## src/rtl/decode_pkg.sv

```systemverilog
// Shared constants and the packed decode-entry type for the decode stage.
// Class codes are what downstream datapath control keys on; opcode/funct values follow the MIPS-like encoding.
package decode_pkg;

  localparam logic [3:0] CLS_NONE    = 4'd0;
  localparam logic [3:0] CLS_ALU     = 4'd1;
  localparam logic [3:0] CLS_LOGIC   = 4'd2;
  localparam logic [3:0] CLS_LOAD    = 4'd3;
  localparam logic [3:0] CLS_STORE   = 4'd4;
  localparam logic [3:0] CLS_BEQ     = 4'd5;
  localparam logic [3:0] CLS_BNE     = 4'd6;
  localparam logic [3:0] CLS_BGT     = 4'd7;
  localparam logic [3:0] CLS_BLE     = 4'd8;
  localparam logic [3:0] CLS_SLT     = 4'd9;
  localparam logic [3:0] CLS_JUMP    = 4'd10;
  localparam logic [3:0] CLS_SHIFT   = 4'd11;
  localparam logic [3:0] CLS_ILLEGAL = 4'd15;

  localparam logic [5:0] OP_RTYPE = 6'b000000;
  localparam logic [5:0] OP_BLE_A = 6'b000001;
  localparam logic [5:0] OP_J     = 6'b000010;
  localparam logic [5:0] OP_JAL   = 6'b000011;
  localparam logic [5:0] OP_BEQ   = 6'b000100;
  localparam logic [5:0] OP_BNE   = 6'b000101;
  localparam logic [5:0] OP_BLE_B = 6'b000110;
  localparam logic [5:0] OP_BGT   = 6'b000111;
  localparam logic [5:0] OP_ADDI  = 6'b001000;
  localparam logic [5:0] OP_ADDIU = 6'b001001;
  localparam logic [5:0] OP_SLTI  = 6'b001010;
  localparam logic [5:0] OP_ANDI  = 6'b001100;
  localparam logic [5:0] OP_ORI   = 6'b001101;
  localparam logic [5:0] OP_LW    = 6'b100011;
  localparam logic [5:0] OP_SW    = 6'b101011;

  localparam logic [5:0] FN_SLL  = 6'b000000;
  localparam logic [5:0] FN_SRL  = 6'b000010;
  localparam logic [5:0] FN_JR   = 6'b001000;
  localparam logic [5:0] FN_ADD  = 6'b100000;
  localparam logic [5:0] FN_ADDU = 6'b100001;
  localparam logic [5:0] FN_SUB  = 6'b100010;
  localparam logic [5:0] FN_SUBU = 6'b100011;
  localparam logic [5:0] FN_AND  = 6'b100100;
  localparam logic [5:0] FN_OR   = 6'b100101;
  localparam logic [5:0] FN_SLT  = 6'b101010;

  // imm is carried at the widest legal XLEN; the stage truncates to its own width.
  typedef struct packed {
    logic [3:0]  cls;
    logic [4:0]  rs;
    logic [4:0]  rt;
    logic [4:0]  rd;
    logic [63:0] imm;
    logic        illegal;
  } decode_entry_t;

  function automatic logic [63:0] sext16(input logic [15:0] v);
    return {{48{v[15]}}, v};
  endfunction

endpackage

```

## src/rtl/decode_comb.sv

```systemverilog
// Purely combinational instruction decode: one 32-bit word in, one decode entry out.
module decode_comb
  import decode_pkg::*;
(
  input  logic [31:0]   i_instr,
  output decode_entry_t o_entry
);

  logic [5:0] w_opcode;
  logic [5:0] w_funct;

  assign w_opcode = i_instr[31:26];
  assign w_funct  = i_instr[5:0];

  always_comb begin
    o_entry     = '0;
    o_entry.rs  = i_instr[25:21];
    o_entry.rt  = i_instr[20:16];
    o_entry.rd  = i_instr[15:11];
    o_entry.cls = CLS_ILLEGAL;

    case (w_opcode)
      OP_RTYPE: begin
        case (w_funct)
          FN_ADD, FN_ADDU, FN_SUB, FN_SUBU: o_entry.cls = CLS_ALU;
          FN_AND, FN_OR:                    o_entry.cls = CLS_LOGIC;
          FN_SLT:                           o_entry.cls = CLS_SLT;
          FN_JR:                            o_entry.cls = CLS_JUMP;
          FN_SLL, FN_SRL:                   o_entry.cls = CLS_SHIFT;
          default:                          o_entry.cls = CLS_ILLEGAL;
        endcase
      end
      OP_ADDI, OP_ADDIU: begin
        o_entry.cls = CLS_ALU;
        o_entry.imm = sext16(i_instr[15:0]);
      end
      OP_ANDI, OP_ORI: begin
        o_entry.cls = CLS_LOGIC;
        o_entry.imm = {48'd0, i_instr[15:0]};
      end
      OP_SLTI: begin
        o_entry.cls = CLS_SLT;
        o_entry.imm = sext16(i_instr[15:0]);
      end
      OP_LW: begin
        o_entry.cls = CLS_LOAD;
        o_entry.imm = sext16(i_instr[15:0]);
      end
      OP_SW: begin
        o_entry.cls = CLS_STORE;
        o_entry.imm = sext16(i_instr[15:0]);
      end
      OP_BEQ: begin
        o_entry.cls = CLS_BEQ;
        o_entry.imm = sext16(i_instr[15:0]);
      end
      OP_BNE: begin
        o_entry.cls = CLS_BNE;
        o_entry.imm = sext16(i_instr[15:0]);
      end
      OP_BGT: begin
        o_entry.cls = CLS_BGT;
        o_entry.imm = sext16(i_instr[15:0]);
      end
      OP_BLE_A, OP_BLE_B: begin
        o_entry.cls = CLS_BLE;
        o_entry.imm = sext16(i_instr[15:0]);
      end
      OP_J, OP_JAL: begin
        o_entry.cls = CLS_JUMP;
        o_entry.imm = {38'd0, i_instr[25:0]};
      end
      default: o_entry.cls = CLS_ILLEGAL;
    endcase

    o_entry.illegal = (o_entry.cls == CLS_ILLEGAL);
  end

endmodule

```

## src/rtl/decode_stage.sv

```systemverilog
// Decode stage: combinational decode into a DEPTH-entry circular output queue,
// with a saturating count of accepted illegal words that survives flush.
module decode_stage
  import decode_pkg::*;
#(
  parameter int XLEN  = 32,
  parameter int DEPTH = 2,
  parameter int CNT_W = 8
) (
  input  logic             clk,
  input  logic             rst,
  input  logic             flush,
  input  logic             in_valid,
  input  logic [31:0]      in_instr,
  output logic             in_ready,
  output logic             out_valid,
  input  logic             out_ready,
  output logic [3:0]       out_class,
  output logic [4:0]       out_rs,
  output logic [4:0]       out_rt,
  output logic [4:0]       out_rd,
  output logic [XLEN-1:0]  out_imm,
  output logic             out_illegal,
  output logic [CNT_W-1:0] illegal_count
);

  localparam int PTR_W = (DEPTH > 1) ? $clog2(DEPTH) : 1;
  localparam int OCC_W = $clog2(DEPTH + 1);
  localparam logic [PTR_W-1:0] PTR_LAST = PTR_W'(DEPTH - 1);
  localparam logic [OCC_W-1:0] OCC_FULL = OCC_W'(DEPTH);

  decode_entry_t    r_mem [DEPTH];
  logic [PTR_W-1:0] r_wptr;
  logic [PTR_W-1:0] r_rptr;
  logic [OCC_W-1:0] r_occ;
  logic [CNT_W-1:0] r_illegal_count;

  decode_entry_t w_entry;
  decode_entry_t w_head;
  decode_entry_t w_out;
  logic          w_push;
  logic          w_pop;
  logic          w_unused_imm;

  decode_comb u_decode_comb (
    .i_instr (in_instr),
    .o_entry (w_entry)
  );

  function automatic logic [PTR_W-1:0] ptr_next(input logic [PTR_W-1:0] p);
    return (p == PTR_LAST) ? '0 : p + 1'b1;
  endfunction

  // in_ready looks only at occupancy, so a full queue never admits a push even when popping.
  assign in_ready  = (r_occ < OCC_FULL);
  assign out_valid = (r_occ != '0);
  assign w_push    = in_valid && in_ready && !flush;
  assign w_pop     = out_valid && out_ready && !flush;

  always_ff @(posedge clk) begin
    if (rst) begin
      r_wptr          <= '0;
      r_rptr          <= '0;
      r_occ           <= '0;
      r_illegal_count <= '0;
    end else begin
      if (flush) begin
        r_wptr <= '0;
        r_rptr <= '0;
        r_occ  <= '0;
      end else begin
        if (w_push) r_wptr <= ptr_next(r_wptr);
        if (w_pop)  r_rptr <= ptr_next(r_rptr);
        case ({w_push, w_pop})
          2'b10:   r_occ <= r_occ + 1'b1;
          2'b01:   r_occ <= r_occ - 1'b1;
          default: r_occ <= r_occ;
        endcase
      end
      if (w_push && w_entry.illegal && (r_illegal_count != '1))
        r_illegal_count <= r_illegal_count + 1'b1;
    end
  end

  always_ff @(posedge clk) begin
    if (w_push) r_mem[r_wptr] <= w_entry;
  end

  assign w_head = r_mem[r_rptr];
  assign w_out  = out_valid ? w_head : '0;

  assign out_class     = w_out.cls;
  assign out_rs        = w_out.rs;
  assign out_rt        = w_out.rt;
  assign out_rd        = w_out.rd;
  assign out_imm       = w_out.imm[XLEN-1:0];
  assign out_illegal   = w_out.illegal;
  assign illegal_count = r_illegal_count;
  assign w_unused_imm  = ^w_out.imm;

endmodule

```

## config.mk

```make
export PLATFORM = ihp-sg13g2
export DESIGN_NAME = decode_stage
export DESIGN_NICKNAME = d
export VERILOG_FILES = /design/src/rtl/decode_pkg.sv /design/src/rtl/decode_comb.sv /design/src/rtl/decode_stage.sv
export SDC_FILE = /design/constraint.sdc
export NUM_CORES = 1
export LEC_CHECK = 0
export ABC_AREA = 0
export BUFFER_PORTS_ARGS = -buffer_cell sg13g2_buf_2
export CAP_MARGIN = 0
export CORE_MARGIN = 20
export CORE_UTILIZATION = 40
export CTS_BUF_LIST = sg13g2_buf_4 sg13g2_buf_8
export CTS_CLUSTER_DIAMETER = 120
export DETAILED_ROUTE_END_ITERATION = 8
export PLACE_DENSITY = 0.64
export RECOVER_POWER = 50
export SLEW_MARGIN = 20
export SYNTH_ARGS = -nofsm -noshare
export SYNTH_HDL_FRONTEND = slang
export SYNTH_SLANG_ARGS = --single-unit
```

## constraint.sdc

```tcl
create_clock -name clk -period 3.3 [get_ports clk]
set_clock_uncertainty 0.15 [all_clocks]
set_input_delay 0.495 -clock clk [delete_from_list [all_inputs] [get_ports clk]]
set_output_delay 0.495 -clock clk [all_outputs]
set_load 0.05 [all_outputs]
```

==> flow_metrics.tcl, run 1 <==
set metrics [dict create \
    rsz0062_at_grt "false" \
    totalWireLength_um 20000 \
    yosysMostFrequentCell "nand2_1" \
    crit_arrival_ns 1.58 \
    fin_tns_setup_ns 0 \
    cp-end-kind "primary output" \
    critPathMaxFanout 8 \
    htreeDepth 4 \
    ys_top_cells_by_area "dfrbpq_1 51%, nand2_1 8.2%, a21oi_1 6.4%, mux2_1 6.4%, nand2b_1 4.7%" \
    r2r_slack_ns 1.44 \
    max_cap_violations 0 \
    num_tap_cells 0 \
    holdBufCountCts 0 \
    design.die.area_mm2 0.0399 \
    io_pins 99 \
    failed_checks "max-fanout violations" \
    synth_top_area_share_pct 51.4 \
    crit_chain "nor2_1, buf_1, buf_1, buf_1, a21oi_1, buf_2" \
    p_per_area_mw_per_mm2 250 \
    drtPass1Iterations 4 \
    syn_avg_cell_area_um2 16.0 \
    avgRoutedWirePerCell_um 23.2 \
    area.growth.synth_to_final_pct 18.9 \
    gp_congestion 0.521 \
    clock_path_buffers 2 \
    max-vdd-ir-drop_uv 3470 \
    antenna_cells 0 \
    overflow 0 \
    synth_common_cells "115 x nand2_1, 107 x dfrbpq_1, 72 x a21oi_1" \
    slowest_stage "nor2_1" \
    grt_usage_pct 6.83 \
    synth_warnings 1 \
    report.final.setup_viol 0 \
    hold_class "reg -> reg" \
    drv_fanout 1 \
    post_cts_resize_count 0 \
    switching_share_pct 18.2 \
    grt_max_degree 17 \
    port_buffers 98 \
    crit_path_frequent_cell "buf_1" \
    yosys.area.top_type "dfrbpq_1" \
    seqPwrFrac_pct 66.9 \
    power_mw 3.03 \
    first_iter_violations 187 \
    cts_tree "built" \
    numCtsBuffers 17 \
    cts_setup_buffers 0 \
    ant_nets 0 \
    hpwl_um 16100 \
    grt_pass1_vias 4927 \
    drive_gt1_share_pct 11.9 \
    hold_viol 0 \
    period_share_pct 67.3 \
    fmaxAchievable_mhz 450 \
    synth.ff_latch_count 107 \
    crit_path_max_incr_delay_ns 0.28 \
    p_int_mw 2.48 \
    startpoint_type "flop" \
    fin_nets 896 \
    via_per_inst 5.46 \
    critPathKind "reg -> out" \
    clk_latency_ns 0.23 \
    period_minus_slack_ns 2.22 \
    n_fill_cell 1488 \
    tightest_slew_ns 0.478 \
    pwr-share-clk_pct 22.8 \
    status "complete, but fails checks" \
    clk_pin_slew_ns 0.03 \
    antenna_found_initial 0 \
    syn_area_mm2 0.0102 \
    num_rows 41 \
    die_w_um 200 \
    core_area_mm2 0.0247 \
    p_leak_nw 837 \
    synth_flop_cell "dfrbpq_1" \
    start_util_pct 41.3 \
    cts.root.buffer_cell "buf_8" \
    switchingPower_mw 0.553 \
    synthCells 636 \
    drc 0 \
    slew_violations 0 \
    p_comb_share_pct 10.2 \
    yosysUniqueCellTypes 35 \
    grt_pass1_wl_um 31400 \
    die_h_um 200 \
    cts_sinks 107 \
    vias 4705 \
    required_ns 2.65 \
    ys_seq_area_share_pct 51.4 \
    relSlewSlack_pct 81.0 \
]
[state kept, by name, summed over array words and instances (netlist names), named ones only]
name and cells:
r_wptr 1, r_rptr 1, r_occ 2, r_mem 94, illegal_count 8
[layer usage]
layer | track usage (%) | vias to the layer above | routed length, um
Metal2 | 16.8 | 2084 | 10700
Metal3 | 11.1 | 71 | 8930
Metal5 | 0 | - | 26
Metal1 | - | 2547 | -
Metal4 | 0.135 | 3 | 413
[worst max-delay path, delay by kind of cell (launching register included)]
family | cells | cell delay (ns)
compound gates | 1 | 0.07
flops | 1 | 0.21
simple gates | 1 | 0.28
buf+inv | 4 | 0.78
[through the flow]
step | hold slack, ns | setup slack [ns] | instances | instance area, um^2 | utilization, %
2_1_floorplan | 0.113 | 1.35 | 742 | 11000 | -
3_3_place_gp | 0.123 | 1.19 | 840 | 11700 | 47.5
3_5_place_dp | 0.126 | 1.12 | 840 | 11700 | 47.5
4_1_cts | 0.135 | 1.03 | 862 | 12200 | 49.3
5_1_grt | 0.147 | 0.921 | 862 | 12100 | 49.1
6_report | 0.132 | 1.08 | 862 | 12100 | 49.1
[power by group through the flow]
stage                     registers, mW  clock network, mW  logic [mW]
final                              2.03              0.692       0.311
after floorplan                    2.03                  0       0.234
after global placement             2.04                  0       0.303
after detailed placement           2.05                  0       0.312
after CTS                          2.03              0.713       0.314
after global routing               2.04              0.758       0.348
[layout make-up]
cell class              instances  area, um^2  share of cell area (%)
clock buffers                  17         401                    3.31
flip-flops and latches        107        5240                    43.2
multi-input cells             436        4210                    34.7
clock inverters                 5        27.2                   0.224
inverters                      32         174                    1.44
repair buffers                158        1300                    10.7
tie cells                     107         777                    6.41
[worst paths after layout]
| check | start | to | cells past startpoint |
|---|---|---|---|
| setup / recovery | r_occ[1] | out_rt[1] | 6 |
| hold / removal | r_mem[1][81] | r_mem[1][81] | 2 |
| setup reg to reg | r_occ[1] | r_mem[1][65] | 6 |
| hold reg to reg | r_mem[1][81] | r_mem[1][81] | 2 |
[layout by cell type (no fill, tap or decap), types with 4 or more instances in the layout]
master / netlist / final
a21o_1: 4 / 4
a21oi_1: 72 / 72
a221oi_1: 4 / 4
a22oi_1: 24 / 24
and2_1: 6 / 6
buf_1: 37 / 75
buf_2: 15 / 83
buf_8: 1 / 17
dfrbpq_1: 107 / 107
inv_1: 32 / 37
mux2_1: 36 / 36
nand2_1: 115 / 115
nand2b_1: 53 / 54
nand3_1: 8 / 8
nand4_1: 7 / 7
nor2_1: 17 / 17
nor2b_1: 10 / 11
nor4_1: 5 / 5
o21ai_1: 52 / 52
or2_1: 5 / 5
tiehi: 1 / 107
[kinds of logic after synthesis]
logic type / after synthesis / synth area share [%]
xor+xnor: 3 / 0.427
simple gates: 241 / 19.8
flops: 107 / 51.4
compound gates: 156 / 14.7
buf+inv: 92 / 7.21
other cells: 1 / 0.0712
mux: 36 / 6.41
(Power assumes the default switching activity.)
==> run 2: changes to the inputs <==
--- a/config.mk
+++ b/config.mk
@@ -13,7 +13,7 @@
 export CTS_BUF_LIST = sg13g2_buf_4 sg13g2_buf_8
 export CTS_CLUSTER_DIAMETER = 120
 export DETAILED_ROUTE_END_ITERATION = 8
-export PLACE_DENSITY = 0.64
+export PLACE_DENSITY = 0.66
 export RECOVER_POWER = 50
 export SLEW_MARGIN = 20
 export SYNTH_ARGS = -nofsm -noshare
==> constraint.sdc (replaced) <==
create_clock -name clk -period 2 [get_ports clk]
set_clock_uncertainty 0.15 [all_clocks]
set_input_delay 0.3 -clock clk [delete_from_list [all_inputs] [get_ports clk]]
set_output_delay 0.3 -clock clk [all_outputs]
set_load 0.05 [all_outputs]
==> run 2 against run 1 <==
Compared with the run above: the flow still finishes with violations (max-fanout violations); critical path depth unchanged; first-iteration DRC count increased by 9.1%; die area unchanged; cell count is 0.93% higher; global-route usage down 0.29 points; clock-buffer cell count unchanged; sequential share of layout area fell by 0.34 points; sequential cell count stayed put; core utilization rose by 0.39 points; via count down 1.9%; register-to-register slack lost 1.0 ns; highest routed layer is now Metal4.
==> flow_metrics.tcl, run 2 (same netlist as run 1, synthesis figures left out) <==
set metrics [dict create \
    status "complete, but fails checks" \
    failed_checks "max-fanout violations" \
    post_cts_resize_count 0 \
    drv_fanout 1 \
    avgRoutedWirePerCell_um 22.3 \
    num_rows 41 \
    hold_viol 0 \
    grt_pass1_wl_um 30000 \
    cp-end-kind "primary output" \
    cts_setup_buffers 0 \
    antenna_found_initial 0 \
    dp_cells 848 \
    fin_nets 904 \
    critPathMaxFanout 8 \
    rsz0062_at_grt "false" \
    cts.root.buffer_cell "buf_8" \
    n_fill_cell 1482 \
    vias 4614 \
    holdBufCountCts 0 \
    slew_violations 0 \
    max-vdd-ir-drop_uv 5440 \
    worst_slack_ns 0.267 \
    switchingPower_mw 0.909 \
    switching_share_pct 18.2 \
    core_area_mm2 0.0247 \
    numCtsBuffers 17 \
    num_tap_cells 0 \
    grt_max_degree 17 \
    hold_start "in_instr[9]" \
    report.final.setup_viol 0 \
    hpwl_um 15500 \
    p_per_area_mw_per_mm2 409 \
    ant_nets 0 \
    startpoint_type "flop" \
    design.die.area_mm2 0.0399 \
    reg2reg_from "r_occ[1]" \
    drc 0 \
    final_common_cell "nand2_1" \
    r2r-end "r_mem[0][12]" \
    pre_cts_ws_ns 0.311 \
    required_ns 1.55 \
    crit_arrival_ns 1.28 \
    die_h_um 200 \
    grt_usage_pct 6.54 \
    p_int_mw 4.09 \
    period_minus_slack_ns 1.73 \
    totalWireLength_um 19400 \
    cts_tree "built" \
    p_leak_nw 831 \
    drtPass1Iterations 4 \
    hold_class "in -> reg" \
    period_share_pct 86.7 \
    min_to "r_mem[1][10]" \
    htreeDepth 4 \
    r2r_slack_ns 0.40 \
    final_cells 870 \
    clk_latency_ns 0.23 \
    relSlewSlack_pct 85.4 \
    io_pins 99 \
    first_iter_violations 204 \
    grt_pass1_vias 4807 \
    hold_depth 3 \
    worstRegToRegCells 6 \
    max_cap_violations 0 \
    tightest_slew_ns 0.367 \
    critPathKind "reg -> out" \
    p_comb_share_pct 10.2 \
    largest-register "r_mem" \
    pwr-share-clk_pct 22.8 \
    port_buffers 98 \
    start_util_pct 41.3 \
    antenna_cells 0 \
    final_cell_mix "115 x nand2_1, 107 x dfrbpq_1, 107 x tiehi, 91 x buf_2, 73 x buf_1" \
    die_w_um 200 \
    fin_tns_setup_ns 0 \
    via_per_inst 5.30 \
    overflow 0 \
    clk_pin_slew_ns 0.03 \
    clock_path_buffers 2 \
    fmaxAchievable_mhz 577 \
    cts_sinks 107 \
    drive_gt1_share_pct 13.0 \
    area.growth.synth_to_final_pct 19.8 \
    largest_reg_flops 94 \
    gp_congestion 0.517 \
    seqPwrFrac_pct 67.0 \
]
-- run 2: cell count changes in the layout (fill, tap and decap cells not counted) --
| cell | delta |
|---|---|
| buf_4 | +1 |
| buf_2 | +8 |
| buf_8 | +1 |
| buf_1 | -2 |
-- run 2: worst max-delay path, stage by stage, from the launching register on --
cell and delay, ns:
dfrbpq_1 0.24, buf_1 0.21, buf_1 0.15, buf_1 0.14
nand2_1 0.07, a21oi_1 0.08, buf_2 0.16
-- run 2: layer usage --
metal / vias to the layer above / track usage (%) / wire length [um]
Metal1: 2562 / - / -
Metal2: 2030 / 15.2 / 9990
Metal3: 22 / 11.4 / 9290
Metal4: 0 / 0 / 94
Metal5: - / 0 / 0
-- run 2: how the worst max path moves through the flow --
| stage | start | end | slack, ns | depth (start not counted) |
|---|---|---|---|---|
| final | flop | out_imm[23] | 0.27 | 6 |
| after global routing | flop | out_imm[20] | 0.12 | 6 |
| after CTS | flop | out_imm[23] | 0.23 | 6 |
| after detailed placement | in_instr[28] | illegal_count[6] | 0.31 | 7 |
| after global placement | in_instr[27] | illegal_count[4] | 0.33 | 7 |
| after floorplan | flop | out_imm[27] | 0.24 | 6 |
-- run 2: layout make-up --
| cell class | count | area, um^2 | share of cell area [%] |
|---|---|---|---|
| Tie cell | 107 | 777 | 6.35 |
| Clock buffer | 17 | 401 | 3.28 |
| Inverter | 32 | 174 | 1.43 |
| Timing Repair Buffer | 166 | 1390 | 11.4 |
| Multi-Input combinational cell | 436 | 4210 | 34.4 |
| Sequential cell | 107 | 5240 | 42.9 |
| Clock inverter | 5 | 27.2 | 0.223 |
-- run 2: power by group through the flow --
| stage | Clock [mW] | Combinational, mW | Sequential, mW |
|---|---|---|---|
| 6_report | 1.14 | 0.513 | 3.35 |
| 5_1_grt | 1.24 | 0.572 | 3.37 |
| 4_1_cts | 1.17 | 0.517 | 3.35 |
| 3_5_place_dp | 0 | 0.513 | 3.38 |
| 3_3_place_gp | 0 | 0.506 | 3.38 |
| 2_1_floorplan | 0 | 0.387 | 3.35 |
-- run 2: stage by stage --
step	hold WS, ns	total power [mW]	area [um^2]	util, %
after global placement	0.121	3.88	11800	47.9
after global routing	0.0836	5.19	12200	49.5
after floorplan	0.113	3.74	11000	-
final	0.102	5.00	12200	49.5
after CTS	0.0882	5.04	12300	49.6
after detailed placement	0.126	3.90	11800	47.9
==> run 3: changes to the inputs <==
--- a/config.mk
+++ b/config.mk
@@ -9,11 +9,10 @@
 export BUFFER_PORTS_ARGS = -buffer_cell sg13g2_buf_2
 export CAP_MARGIN = 0
 export CORE_MARGIN = 20
-export CORE_UTILIZATION = 40
+export CORE_UTILIZATION = 42
 export CTS_BUF_LIST = sg13g2_buf_4 sg13g2_buf_8
-export CTS_CLUSTER_DIAMETER = 120
 export DETAILED_ROUTE_END_ITERATION = 8
-export PLACE_DENSITY = 0.66
+export PLACE_DENSITY = 0.69
 export RECOVER_POWER = 50
 export SLEW_MARGIN = 20
 export SYNTH_ARGS = -nofsm -noshare
==> run 3 against run 2 <==
Compared with the run above: the run still ends with max-fanout violations unresolved; largest power group unchanged; worst setup slack lost 0.035 ns; cell count increased by 0.11%; largest cell class unchanged; total power is 0.23% lower; via count barely moved; register-to-register slack worse by 0.04 ns; die area fell by 3.8%.
==> flow_metrics.tcl, run 3 (same netlist as run 1, synthesis figures left out) <==
set metrics [dict create \
    slowest_stage "buf_1" \
    tightest_slew_ns 0.440 \
    grt_max_degree 17 \
    status "complete, but fails checks" \
    die_h_um 196 \
    num_tap_cells 0 \
    period_minus_slack_ns 1.77 \
    post_cts_resize_count 0 \
    pwr-share-clk_pct 22.7 \
    final_cell_mix "115 x nand2_1, 107 x dfrbpq_1, 107 x tiehi, 91 x buf_2, 74 x buf_1" \
    design.die.area_mm2 0.0383 \
    report.final.setup_viol 0 \
    hold_class "in -> reg" \
    p_leak_nw 751 \
    area.growth.synth_to_final_pct 20.0 \
    num_rows 40 \
    drive_gt1_share_pct 13.0 \
    fin_tns_setup_ns 0 \
    p_per_area_mw_per_mm2 408 \
    drtPass1Iterations 4 \
    numCtsBuffers 17 \
    cts_setup_buffers 0 \
    max_cap_violations 0 \
    hpwl_um 15400 \
    ant_nets 0 \
    failed_checks "max-fanout violations" \
    drc 0 \
    grt_usage_pct 6.76 \
    die_w_um 196 \
    period_share_pct 88.4 \
    io_pins 99 \
    dpl_cell_area_mm2 0.0118 \
    overflow 0 \
    fin_nets 905 \
    drv_fanout 1 \
    clk_pin_slew_ns 0.03 \
    clk_latency_ns 0.23 \
    crit_chain "nor2_1, buf_1, buf_2, a21oi_1, buf_2" \
    first_iter_violations 222 \
    crit_arrival_ns 1.32 \
    gp_congestion 0.534 \
    p_comb_share_pct 10.3 \
    grt_pass1_vias 4908 \
    core_area_mm2 0.0235 \
    cts_tree "built" \
    largest-register "r_mem" \
    cts.root.buffer_cell "buf_8" \
    rsz0062_at_grt "false" \
    seqPwrFrac_pct 67.1 \
    crit_path_max_incr_delay_ns 0.24 \
    holdBufCountCts 0 \
    stdcell_area_mm2 0.0122 \
    via_per_inst 5.30 \
    largest_reg_flops 94 \
    grt_pass1_wl_um 30500 \
    p_int_mw 4.09 \
    hold_viol 0 \
    avgRoutedWirePerCell_um 22.0 \
    switching_share_pct 18.0 \
    startpoint_type "flop" \
    cts_sinks 107 \
    port_buffers 98 \
    antenna_cells 0 \
    vias 4613 \
    clock_path_buffers 2 \
    antenna_found_initial 0 \
    required_ns 1.55 \
    critPathKind "reg -> out" \
    slew_violations 0 \
    crit_path_frequent_cell "buf_2" \
    max-vdd-ir-drop_uv 15800 \
    switchingPower_mw 0.897 \
    totalWireLength_um 19200 \
    relSlewSlack_pct 82.4 \
    final_common_cell "nand2_1" \
    fmaxAchievable_mhz 566 \
    htreeDepth 4 \
    start_util_pct 43.4 \
    cp-end-kind "primary output" \
    critPathMaxFanout 8 \
]
## run 3: cell count changes in the layout (fill, tap and decap cells not counted), sizes merged
cell	previous run	this run
buf	183	184
## run 3: layout make-up
class                           instances  area, um^2
Clock buffer                           17         401
Sequential cell                       107        5240
Multi-Input combinational cell        436        4210
Fill cell                            1410       11300
Inverter                               32         174
Timing Repair Buffer                  167        1410
Tie cell                              107         777
Clock inverter                          5        27.2
## run 3: per-stage QoR
step	setup slack [ns]	hold WS, ns	utilization (%)	total power [mW]	cells
detailed placement	0.311	0.127	50.4	3.89	849
CTS	0.177	0.0918	52.2	5.03	871
finish	0.232	0.104	52.0	4.99	871
global placement	0.314	0.122	50.4	3.88	849
global route	0.0264	0.0867	52.0	5.17	871
floorplan	0.244	0.113	-	3.74	742
## run 3: critical path: cells and delay by family, from the launching register on
family / cells / cell delay (ns)
and+or+nand+nor: 1 / 0.22
AOI/OAI and AO/OA: 1 / 0.07
DFF: 1 / 0.21
buffers and inverters: 3 / 0.57
## run 3: final timing paths
kind,cells past startpoint,start,end,slack (ns)
worst max-delay path,5,r_occ[1],out_imm[11],0.23
worst min-delay path,3,in_instr[10],r_mem[0][11],0.10
worst max register to register,6,r_occ[1],r_mem[0][68],0.36
worst min register to register,2,r_mem[0][11],r_mem[0][11],0.13
## run 3: per-layer routing
| metal | wire [um] | GRT usage [%] |
|---|---|---|
| Metal2 | 10200 | 16.1 |
| Metal5 | 5 | 0 |
| Metal4 | 92 | 0 |
| Metal3 | 8870 | 11.5 |
## run 3: power groups by stage
stage          combinational, mW  clock [mW]  sequential (mW)
2_1_floorplan              0.387           0             3.35
3_3_place_gp               0.502           0             3.37
3_5_place_dp               0.514           0             3.38
4_1_cts                    0.517        1.16             3.35
5_1_grt                    0.574        1.23             3.37
6_report                   0.512        1.13             3.35
